==> config.mk <==
export PLATFORM = ihp-sg13g2
export DESIGN_NAME = exec_unit
export DESIGN_NICKNAME = d
export VERILOG_FILES = /design/src/rtl/exec_unit_pkg.sv /design/src/rtl/exec_unit_mul_iter.sv /design/src/rtl/exec_unit.sv
export SDC_FILE = /design/constraint.sdc
export NUM_CORES = 1
export LEC_CHECK = 0
export ABC_AREA = 1
export BUFFER_PORTS_ARGS = -buffer_cell sg13g2_buf_2
export CELL_PAD_IN_SITES_DETAIL_PLACEMENT = 1
export CELL_PAD_IN_SITES_GLOBAL_PLACEMENT = 1
export CORE_MARGIN = 20
export CORE_UTILIZATION = 30
export CTS_CLUSTER_DIAMETER = 100
export DETAILED_ROUTE_END_ITERATION = 8
export PLACE_DENSITY = 0.68
export SKIP_CTS_REPAIR_TIMING = 1
export SLEW_MARGIN = 20
export SYNTH_ARGS = -nofsm -noshare
export SYNTH_HDL_FRONTEND = slang
export SYNTH_HIERARCHICAL = 1
export SYNTH_SLANG_ARGS = --single-unit
==> constraint.sdc <==
create_clock -name clk_i -period 4 [get_ports clk_i]
set_input_delay 0.6 -clock clk_i [delete_from_list [all_inputs] [get_ports clk_i]]
set_output_delay 0.6 -clock clk_i [all_outputs]
set_load 0.02 [all_outputs]
==> src/rtl/exec_unit_pkg.sv <==
// Shared constants for the EX-stage execution unit: ALU control encodings,
// multiply-sequencer state encoding and the single-cycle ALU evaluation.
package exec_unit_pkg;

    // ALU control codes as produced by the ALU control decoder.
    localparam logic [3:0] ALU_AND  = 4'b0000;
    localparam logic [3:0] ALU_XOR  = 4'b0001;
    localparam logic [3:0] ALU_SLL  = 4'b0010;
    localparam logic [3:0] ALU_ADD  = 4'b0011;
    localparam logic [3:0] ALU_SUB  = 4'b0100;
    localparam logic [3:0] ALU_MUL  = 4'b0101;
    localparam logic [3:0] ALU_SRAI = 4'b0110;

    // Multiply sequencer states.
    typedef enum logic [1:0] {
        ST_IDLE = 2'b00,
        ST_RUN  = 2'b01,
        ST_DONE = 2'b10
    } state_t;

    // Single-cycle operations. MUL is handled by the iterative datapath, so
    // it falls into the default arm here together with undefined codes.
    function automatic logic [31:0] alu_eval(
        input logic [3:0]  op,
        input logic [31:0] a,
        input logic [31:0] b
    );
        logic [31:0] r;
        case (op)
            ALU_AND:  r = a & b;
            ALU_XOR:  r = a ^ b;
            ALU_SLL:  r = a << b[4:0];
            ALU_ADD:  r = a + b;
            ALU_SUB:  r = a - b;
            ALU_SRAI: r = 32'($signed(a) >>> b[4:0]);
            default:  r = 32'd0;
        endcase
        return r;
    endfunction

endpackage

==> src/rtl/exec_unit_mul_iter.sv <==
// Iterative shift-add multiplier datapath. A start pulse captures private
// copies of the operands; each following cycle retires BITS_PER_CYCLE
// multiplier bits until the counter runs out. The product holds afterwards.
module mul_iter #(
    parameter int BITS_PER_CYCLE = 1
) (
    input  logic        clk,
    input  logic        rst,
    input  logic        start,
    input  logic [31:0] mcand_in,
    input  logic [31:0] mplier_in,
    output logic        last,
    output logic [31:0] product
);

    localparam int          N       = 32 / BITS_PER_CYCLE;
    localparam logic [5:0]  N_COUNT = 6'(N);

    logic [31:0] mcand_r;
    logic [31:0] mplier_r;
    logic [31:0] acc_r;
    logic [5:0]  count_r;

    // Shift-add partial product of the multiplicand with one multiplier digit.
    function automatic logic [31:0] partial_sum(
        input logic [31:0]               mcand,
        input logic [BITS_PER_CYCLE-1:0] digit
    );
        logic [31:0] sum;
        sum = 32'd0;
        for (int i = 0; i < BITS_PER_CYCLE; i++) begin
            if (digit[i]) begin
                sum = sum + (mcand << i);
            end else begin
                sum = sum;
            end
        end
        return sum;
    endfunction

    // Operand capture on start, then one digit retired per cycle while counting down.
    always_ff @(posedge clk) begin
        if (rst) begin
            mcand_r  <= 32'd0;
            mplier_r <= 32'd0;
            acc_r    <= 32'd0;
            count_r  <= 6'd0;
        end else if (start) begin
            mcand_r  <= mcand_in;
            mplier_r <= mplier_in;
            acc_r    <= 32'd0;
            count_r  <= N_COUNT;
        end else if (count_r != 6'd0) begin
            acc_r    <= acc_r + partial_sum(mcand_r, mplier_r[BITS_PER_CYCLE-1:0]);
            mcand_r  <= mcand_r << BITS_PER_CYCLE;
            mplier_r <= mplier_r >> BITS_PER_CYCLE;
            count_r  <= count_r - 6'd1;
        end
    end

    // The final iteration is the one executing while the counter reads 1.
    assign last    = (count_r == 6'd1);
    assign product = acc_r;

endmodule

==> src/rtl/exec_unit.sv <==
// EX-stage execution unit: single-cycle ALU for logic/shift/add/sub and an
// iterative multiplier sequenced by a small IDLE/RUN/DONE FSM that raises
// busy_o to stall the pipeline while a multiply is in flight.
module exec_unit
    import exec_unit_pkg::*;
#(
    parameter int BITS_PER_CYCLE = 1
) (
    input  logic        clk_i,
    input  logic        rst_i,
    input  logic        valid_i,
    input  logic [3:0]  ALUCtrl_i,
    input  logic [31:0] data1_i,
    input  logic [31:0] data2_i,
    input  logic        mem_stall_i,
    output logic [31:0] result_o,
    output logic        zero_o,
    output logic        busy_o,
    output logic        done_o
);

    state_t      state_r;
    state_t      state_nxt_s;
    logic        start_s;
    logic        mul_last_s;
    logic [31:0] mul_product_s;
    logic [31:0] alu_result_s;
    logic        is_mul_s;

    assign is_mul_s = (ALUCtrl_i == ALU_MUL);

    mul_iter #(
        .BITS_PER_CYCLE(BITS_PER_CYCLE)
    ) u_mul_iter (
        .clk       (clk_i),
        .rst       (rst_i),
        .start     (start_s),
        .mcand_in  (data1_i),
        .mplier_in (data2_i),
        .last      (mul_last_s),
        .product   (mul_product_s)
    );

    // Combinational single-cycle ALU result, available in the same cycle.
    always_comb begin
        alu_result_s = alu_eval(ALUCtrl_i, data1_i, data2_i);
    end

    // Sequencer state register.
    always_ff @(posedge clk_i) begin
        if (rst_i) begin
            state_r <= ST_IDLE;
        end else begin
            state_r <= state_nxt_s;
        end
    end

    // Next-state, multiply start, stall/strobe outputs and result mux.
    always_comb begin
        state_nxt_s = state_r;
        start_s     = 1'b0;
        busy_o      = 1'b0;
        done_o      = 1'b0;
        result_o    = alu_result_s;
        case (state_r)
            ST_IDLE: begin
                if (valid_i && is_mul_s) begin
                    start_s     = 1'b1;
                    busy_o      = 1'b1;
                    state_nxt_s = ST_RUN;
                end else begin
                    state_nxt_s = ST_IDLE;
                end
            end
            ST_RUN: begin
                busy_o = 1'b1;
                if (mul_last_s) begin
                    state_nxt_s = ST_DONE;
                end else begin
                    state_nxt_s = ST_RUN;
                end
            end
            ST_DONE: begin
                // The MUL code is still on ALUCtrl_i here; it must not restart.
                done_o   = 1'b1;
                result_o = mul_product_s;
                if (mem_stall_i) begin
                    state_nxt_s = ST_DONE;
                end else begin
                    state_nxt_s = ST_IDLE;
                end
            end
            default: begin
                state_nxt_s = ST_IDLE;
            end
        endcase
        // Reset aborts any multiply and silences the handshake immediately.
        if (rst_i) begin
            start_s     = 1'b0;
            busy_o      = 1'b0;
            done_o      = 1'b0;
            state_nxt_s = ST_IDLE;
        end else begin
            start_s     = start_s;
        end
    end

    assign zero_o = (result_o == 32'd0);

endmodule

==> impl_metrics.ini, run 1 <==
[outcome]
status = finished with violations
violations = max-fanout violations, negative setup slack

[critical_path]
cpMostUsedCell = nand2_2
cp_slowest_stage_delay_ps = 140
startpoint = data2_i[0]
crit_type = in -> out
crit_path_top_delay_cell = nand3_1
crit_required_ps = 3400
rr_startpoint = u_mul_iter/mplier_r[0]
crit_path_end_kind = output port
crit_fanout = 4
crit_arrival_ps = 4320
start_kind = primary input

[synthesis]
yosysTopAreaCellShare_pct = 22.0
synth_cells = 2149
ys_ff_latch = 104
syn_avg_cell_area_um2 = 10.8
synth-seq-area-share_pct = 22.0
synthTopCellsByArea = dfrbpq_1, a21oi_1, nand2_1, o21ai_1, inv_1
synth_cell_types = 36
yosys_most_used_dff = dfrbpq_1
synth.largest_area_cell = dfrbpq_1
yosysMostFrequentCell = nand2_1
yosys-top-cells-count = nand2_1, a21oi_1, inv_1
syn_area_um2 = 23200
yosysWarningCount = 4

[placement]
dp_hpwl_mm = 74.6
portBuffers = 106
dp_cells = 2836
pre_cts_slack_ps = -1010
place_congestion = 0.528
placed_area_um2 = 28400

[die]
die_y_um = 318
die-width_um = 318
initial_core_util_pct = 30.7
core_um2 = 75500
nWellTaps = 0
die-area_um2 = 101000
pin_count = 107
rows = 72

[flow_run]
cap_violations = 0

[grt]
antenna_found_initial = 0
overflow = 0
grt_pass1_vias = 17300
grt_max_degree = 17
grt_usage_pct = 10.8
grt_first_pass_wirelength_mm = 127

[finish]
fin_area_um2 = 30200
drive_gt1_share_pct = 12.4
stdcell_count = 2907
area_delta_synth_final_pct = 30.1
finalNetCount = 2973
antenna_cells = 0

[route]
firstDrtPassIters = 5
wl_mm = 86.5
avgViaCountPerCell = 5.98
post_drt_wl_per_cell_um = 29.8
via_count = 17400
drcViolationCount = 0
initialDrtViolationCount = 1188
antenna_left = 0

[hold_path]
min-delay-start = u_mul_iter/mcand_r[29]
hold_path_class = reg -> reg

[sta]
final.period_utilization_pct = 123
slew_violations = 0
setup_violations = 14
final.setup.tns_ps = -7170
finClkSkew_ps = 9.24
drv_fanout = 1
worst_pin_slew_ps = 574
finalHoldViolCount = 0
fmax_ghz = 0.203
slew_headroom_pct = 77.1
rsz0062_at_grt = yes
fin_ws_ps = -919
timing.final.crit_period_ps = 4920

[clocking]
cts_htree_levels = 4
clk_latency_ps = 230
clockRootBuffer = buf_16
numCtsBuffers = 17
clk_pin_slew_ps = 30
tritoncts = done
cts_sinks = 104
cts_buffer_depth = 2

[power]
peakVddDrop_mv = 5.46
p_leak_nw = 2630
powerDensity_nw_per_um2 = 140
final cells by class:
class                   count  area [µm²]
fillers                  6150       45400
repair buffers            777        6410
clock inverters             8        43.5
inverters                 261        1470
multi-input cells        1636       15600
tie cells                 104         755
clock buffers              17         771
flip-flops and latches    104        5090
per-stage QoR:
step | hold WS, ps | util, % | total power [mW]
global route | 321 | 39.9 | 4.44
finish | 305 | 39.9 | 4.21
floorplan | 271 | - | 2.54
global placement | 292 | 37.6 | 3.13
detailed placement | 299 | 37.6 | 3.18
CTS | 307 | 38.7 | 4.14
registers in the layout (all words and copies together) (netlist names):
name                 count
state_r                  2
u_mul_iter/count_r       6
u_mul_iter/mcand_r      32
u_mul_iter/mplier_r     32
u_mul_iter/product      32
critical path: cells and delay by family:
| family | cells | cell delay [ps] |
|---|---|---|
| AO/OA/AOI/OAI | 1 | 70 |
| AND/OR/NAND/NOR | 37 | 2970 |
| buffers and inverters | 7 | 580 |
| XOR/XNOR | 1 | 120 |
path summary, 6_finish.rpt:
path	to	slack [ps]	depth (start not counted)
setup reg to reg	u_mul_iter/product[31]	940	36
hold / removal	u_mul_iter/mcand_r[29]	300	2
setup / recovery	zero_o	-920	46
hold reg to reg	u_mul_iter/mcand_r[29]	300	2
layer usage:
metal | part of all wire, % | GRT usage [%] | wire (µm)
Metal3 | 44 | 17.5 | 38400
Metal2 | 50 | 25.8 | 43200
Metal4 | 5.7 | 0.702 | 4900
Metal5 | 0.0023 | 0 | 2
logic make-up (layout without fill, tap and decap cells):
kind of cell	count (synthesis)	after routing	synth area share, %
xor gates and xnor gates	82	82	5.14
muxes	36	36	2.82
and+or+nand+nor	918	918	33.5
buffers and inverters	407	1063	11.6
other	2	104	0.0626
AOI/OAI and AO/OA	600	600	24.9
DFF	104	104	22.0
cells in the final DEF, fill, tap and decap left out, drive strengths merged:
cell      n
inv     269
xnor2    54
a21oi   310
nor3     40
tiehi   104
nand2   366
nand4    10
a21o     10
dfrbpq  104
a221oi   21
o21ai   164
nor2    206
nand3b   20
buf     794
nand3   110
or2       1
xor2     28
a22oi    95
nand2b   62
nor2b    65
mux2     36
nor4     16
and2      8
and3     14
where the power goes:
part           switching (mW)  internal, mW
Combinational            1.04         0.567
Sequential             0.0724          1.58
Clock                   0.332         0.619
Power figures use the tool's default switching activity.
==> run 2: changes to the inputs <==
--- a/config.mk
+++ b/config.mk
@@ -18,5 +18,4 @@
 export SLEW_MARGIN = 20
 export SYNTH_ARGS = -nofsm -noshare
 export SYNTH_HDL_FRONTEND = slang
-export SYNTH_HIERARCHICAL = 1
 export SYNTH_SLANG_ARGS = --single-unit
==> run 2 against run 1 <==
  * The flow still finishes with violations (max-fanout violations, negative setup slack)
  * Power rose by 39%
  * Global-route usage fell by 0.42 points
  * Wire length is 3.8% lower
  * Non-clock buffer count is 22 lower
  * Hold slack worse by 9.7 ps
  * Area after synthesis grew 0.87%
  * First-iteration DRC count shrank 11%
  * Synthesized cell count up 1.4%
  * Core utilization is 1.4 points lower
  * Sequential share of layout area rose by 0.27 points
  * Clock-buffer cell count unchanged
==> impl_metrics.ini, run 2 <==
[sta]
slew_violations = 0
final.period_utilization_pct = 121
fin_ws_ps = -845
hold_slack_ps = 295
setup_violations = 14
fmax_ghz = 0.206
finalHoldViolCount = 0
rsz0062_at_grt = yes
slew_headroom_pct = 81.7
worst_pin_slew_ps = 460
drv_fanout = 1
timing.final.crit_period_ps = 4840
finClkSkew_ps = 9.29

[clocking]
tritoncts = done
cts_sinks = 104
clk_pin_slew_ps = 30
clockRootBuffer = buf_16
cts_htree_levels = 4
cts_buffer_depth = 2
numCtsBuffers = 17
clk_latency_ps = 230

[flow_run]
cap_violations = 0

[critical_path]
rr_startpoint = u_mul_iter.mplier_r[0]
crit_fanout = 6
crit_path_end_kind = output port
reg2reg_slack_ps = 390
crit_arrival_ps = 4240
crit_path_top_delay_cell = nand3_1
start_kind = primary input
crit_type = in -> out
crit_required_ps = 3400
cp_slowest_stage_delay_ps = 170
r2r_cells = 36
reg2reg_to = u_mul_iter.product[31]
cpMostUsedCell = nand3_1

[route]
via_count = 17100
firstDrtPassIters = 4
dr_wl_metal3_mm = 37.5
post_drt_wl_per_cell_um = 29.0
metal4_length_mm = 4.33
drcViolationCount = 0
initialDrtViolationCount = 1060
wl_metal2_mm = 41.3
avgViaCountPerCell = 5.96
antenna_left = 0
wl_mm = 83.2

[power]
peakVddDrop_mv = 7.23
p_total_mw = 5.84
p_leak_nw = 2770
powerDensity_nw_per_um2 = 197

[synthesis]
yosys_most_used_dff = dfrbpq_1
synth.largest_area_cell = dfrbpq_1
synth_cells = 2180
syn_avg_cell_area_um2 = 10.7
synth_cell_types = 36
yosysTopAreaCellShare_pct = 21.8
synthTopCellsByArea = dfrbpq_1, a21oi_1, nand2_1, o21ai_1, inv_1
ys_ff_latch = 104
yosysWarningCount = 1
syn_area_um2 = 23400
synth-seq-area-share_pct = 21.8
yosys-top-cells-count = nand2_1, a21oi_1, o21ai_1
yosysMostFrequentCell = nand2_1

[outcome]
violations = max-fanout violations, negative setup slack
status = finished with violations

[finish]
multi_input_area_um2 = 15200
final_cell_mix = buf_1, nand2_1, a21oi_1
drive_gt1_share_pct = 10.7
area_delta_synth_final_pct = 26.9
final_common_cell = buf_1
regArea_um2 = 5100
final.fill_count = 6185
fin_area_um2 = 29700
final_util_pct = 38.6
finalNetCount = 2940
antenna_cells = 0

[hold_path]
min-delay-start = u_mul_iter.count_r[5]
hold_path_class = reg -> reg
hold_depth = 2
min_to = u_mul_iter.count_r[5]

[die]
die-width_um = 319
rows = 73
die-area_um2 = 102000
initial_core_util_pct = 30.4
core_um2 = 77000
nWellTaps = 0
die_y_um = 319
pin_count = 107

[placement]
dp_hpwl_mm = 71.3
place_congestion = 0.511
placed_area_um2 = 27800
portBuffers = 106
pre_cts_slack_ps = -818

[grt]
antenna_found_initial = 0
overflow = 0
grt_usage_pct = 10.4
grt_first_pass_wirelength_mm = 122
grt_pass1_vias = 17200
grt_max_degree = 17
==> run 2: cell count changes after synthesis, sizes merged, moves of 10 or more <==
cell / previous run / this run
buf: 146 / 189
nor3: 40 / 52
a22oi: 95 / 47
nand2b: 62 / 72
o21ai: 164 / 260
nor2: 206 / 182
nand2: 366 / 388
nor2b: 65 / 18
a21oi: 310 / 291
==> run 2: logic make-up (layout without fill, tap and decap cells) <==
| group | count (synthesis) | in the layout | synth area share [%] |
|---|---|---|---|
| mux | 36 | 36 | 2.79 |
| flops | 104 | 104 | 21.8 |
| compound gates | 633 | 633 | 25.8 |
| other cells | 1 | 104 | 0.0310 |
| simple gates | 884 | 884 | 31.4 |
| xor+xnor | 70 | 70 | 4.35 |
| buf+inv | 452 | 1043 | 13.7 |
==> run 2: final cells by class <==
type	instances	area share [%]
inverter	263	4.99
tie	104	2.54
sequential	104	17.2
clock buffer	17	2.60
timing repair buffer	755	21.3
clock inverter	8	0.147
multi-input combinational	1623	51.3
==> run 2: worst max-delay path by stage <==
stage	slack [ps]	to	depth (start not counted)	start
2_1_floorplan	-100	zero_o	38	data2_i[1]
3_3_place_gp	-690	zero_o	33	data2_i[0]
3_5_place_dp	-820	zero_o	40	data2_i[0]
4_1_cts	-840	zero_o	40	data2_i[0]
5_1_grt	-1160	zero_o	40	data2_i[0]
6_report	-840	zero_o	40	data2_i[0]
==> run 2: routing by layer <==
metal,share of wire [%],up-vias,GRT usage [%]
Metal1,-,8539,-
Metal2,50,8044,25.1
Metal3,45,549,17.0
Metal4,5.2,9,0.234
Metal5,0.11,-,0
==> run 2: worst max-delay path: cells and delay by family <==
family | cells | cell delay (ps)
AND/OR/NAND/NOR | 29 | 2580
XOR/XNOR | 1 | 130
buffers and inverters | 6 | 540
AO/OA/AOI/OAI | 4 | 390
==> run 2: per-stage QoR <==
step	cells	TNS, ps
CTS	2810	-6180
global route	2874	-11090
global placement	2785	-4150
detailed placement	2785	-5910
finish	2874	-6550
floorplan	2283	-108
==> run 2: report_power, final <==
group	internal, mW	switching, mW
Combinational	0.917	1.66
Sequential	2.10	0.220
Clock	0.619	0.329
==> run 3: changes to the inputs <==
--- a/config.mk
+++ b/config.mk
@@ -9,10 +9,12 @@
 export BUFFER_PORTS_ARGS = -buffer_cell sg13g2_buf_2
 export CELL_PAD_IN_SITES_DETAIL_PLACEMENT = 1
 export CELL_PAD_IN_SITES_GLOBAL_PLACEMENT = 1
+export CORE_ASPECT_RATIO = 1.25
 export CORE_MARGIN = 20
 export CORE_UTILIZATION = 30
 export CTS_CLUSTER_DIAMETER = 100
 export DETAILED_ROUTE_END_ITERATION = 8
+export GPL_ROUTABILITY_DRIVEN = 0
 export PLACE_DENSITY = 0.68
 export SKIP_CTS_REPAIR_TIMING = 1
 export SLEW_MARGIN = 20
==> run 3 against run 2 <==
  * The run still ends with max-fanout violations, negative setup slack unresolved
  * First-iteration DRC count down 13%
  * Combinational power down 3%
  * Clock-buffer cell count unchanged
  * Die area up 0.14%
  * Hold slack better by 12 ps
==> impl_metrics.ini, run 3 (synthesis results as in run 2) <==
[finish]
final_util_pct = 39.0
final_cell_mix = buf_1, nand2_1, a21oi_1
area_delta_synth_final_pct = 27.1
drive_gt1_share_pct = 10.5
finalNetCount = 2973
stdcell_count = 2907
final_common_cell = buf_1
antenna_cells = 0

[route]
metal4_length_mm = 4.67
dr_wl_metal3_mm = 35.0
wl_metal2_mm = 40.7
post_drt_wl_per_cell_um = 27.6
via_count = 16800
antenna_left = 0
firstDrtPassIters = 5
wl_mm = 80.4
avgViaCountPerCell = 5.79
initialDrtViolationCount = 925
drcViolationCount = 0

[critical_path]
crit_fanout = 6
crit_required_ps = 3400
crit_path_end_kind = output port
crit_type = in -> out
cp_slowest_stage_delay_ps = 120
crit_path_top_delay_cell = nor2_2
start_kind = primary input
cpMostUsedCell = buf_1
cpLargestDelayFamily = buffers and inverters
cp.buffers_inverters = 42
reg2reg_slack_ps = 440
crit_arrival_ps = 4890

[power]
p_seq_share_pct = 40.0
comb_power_share_pct = 43.5
sw_frac_of_total_pct = 37.3
clockPowerShare_pct = 16.5
powerDensity_nw_per_um2 = 194
switchingPower_mw = 2.16
p_int_mw = 3.62
p_leak_nw = 2700
peakVddDrop_mv = 7.30

[outcome]
violations = max-fanout violations, negative setup slack
status = finished with violations

[flow_run]
cap_violations = 0

[die]
die_y_um = 352
die-width_um = 290
rows = 81
pin_count = 107
die-area_um2 = 102000
nWellTaps = 0
initial_core_util_pct = 30.7
core_um2 = 76300

[placement]
dp_hpwl_mm = 68.0
portBuffers = 106
dp_cells = 2809
pre_cts_slack_ps = -811

[sta]
slew_headroom_pct = 83.9
drv_fanout = 1
final.period_utilization_pct = 137
finClkSkew_ps = 9.78
timing.final.crit_period_ps = 5490
setup_violations = 12
fmax_ghz = 0.182
fin_ws_ps = -1490
rsz0062_at_grt = yes
worst_pin_slew_ps = 403
slew_violations = 0
finalHoldViolCount = 0

[grt]
antenna_found_initial = 0
overflow = 0
grt_first_pass_wirelength_mm = 116
grt_max_degree = 17
grt_usage_pct = 9.82
grt_pass1_vias = 16700

[hold_path]
hold_path_class = reg -> reg

[clocking]
cts_buffer_depth = 2
clockRootBuffer = buf_16
tritoncts = done
cts_htree_levels = 4
clk_latency_ps = 230
cts_sinks = 104
clk_pin_slew_ps = 30
numCtsBuffers = 17
## run 3: cell count changes in the layout (fill, tap and decap cells not counted), moves of 6 or more
cell     before  now
buf_2       127  146
nand2_2      54   48
buf_8        33   20
nand2_1     334  340
buf_1       590  614
## run 3: routing by layer
metal	vias to the layer above	GRT usage, %	share of wire [%]
Metal1	8607	-	-
Metal3	542	15.5	44
Metal2	7666	24.3	51
Metal4	10	0.479	5.8
Metal5	-	0	0.024
## run 3: power by group through the flow
stage                     Sequential, mW  Clock [mW]  Combinational [mW]
after floorplan                     2.24           0                1.65
after global placement              2.30           0                2.33
after detailed placement            2.32           0                2.43
after CTS                           2.31       0.963                2.45
after global routing                2.35        1.00                2.81
final                               2.31       0.950                2.51
## run 3: cell type report
type	instances	area, µm²
tie	104	755
inverter	263	1480
multi-input combinational	1623	15200
clock buffer	17	771
timing repair buffer	788	6400
fill	6236	46600
sequential	104	5100
clock inverter	8	43.5
## run 3: final timing paths
kind,from,to,cells after the start
min reg2reg,u_mul_iter.mplier_r[9],u_mul_iter.mplier_r[9],2
max,data2_i[0],zero_o,50
min,u_mul_iter.mplier_r[9],u_mul_iter.mplier_r[9],2
max reg2reg,u_mul_iter.mplier_r[0],u_mul_iter.product[30],36
## run 3: through the flow
step	total power [mW]	hold WS [ps]	area, µm²	setup TNS (ps)
5_1_grt	6.16	320	29700	-12720
6_report	5.78	307	29700	-7890
3_3_place_gp	4.64	288	28100	-4220
2_1_floorplan	3.89	271	24100	-108
4_1_cts	5.72	303	28900	-6220
3_5_place_dp	4.75	292	28100	-6050
## run 3: worst reg2reg max path, delay by kind of cell, from the launching register on
kind             cells  stage delay [ps]
XOR/XNOR             1              150
flip-flops           1              240
AO/OA/AOI/OAI        4              540
AND/OR/NAND/NOR     31             2530
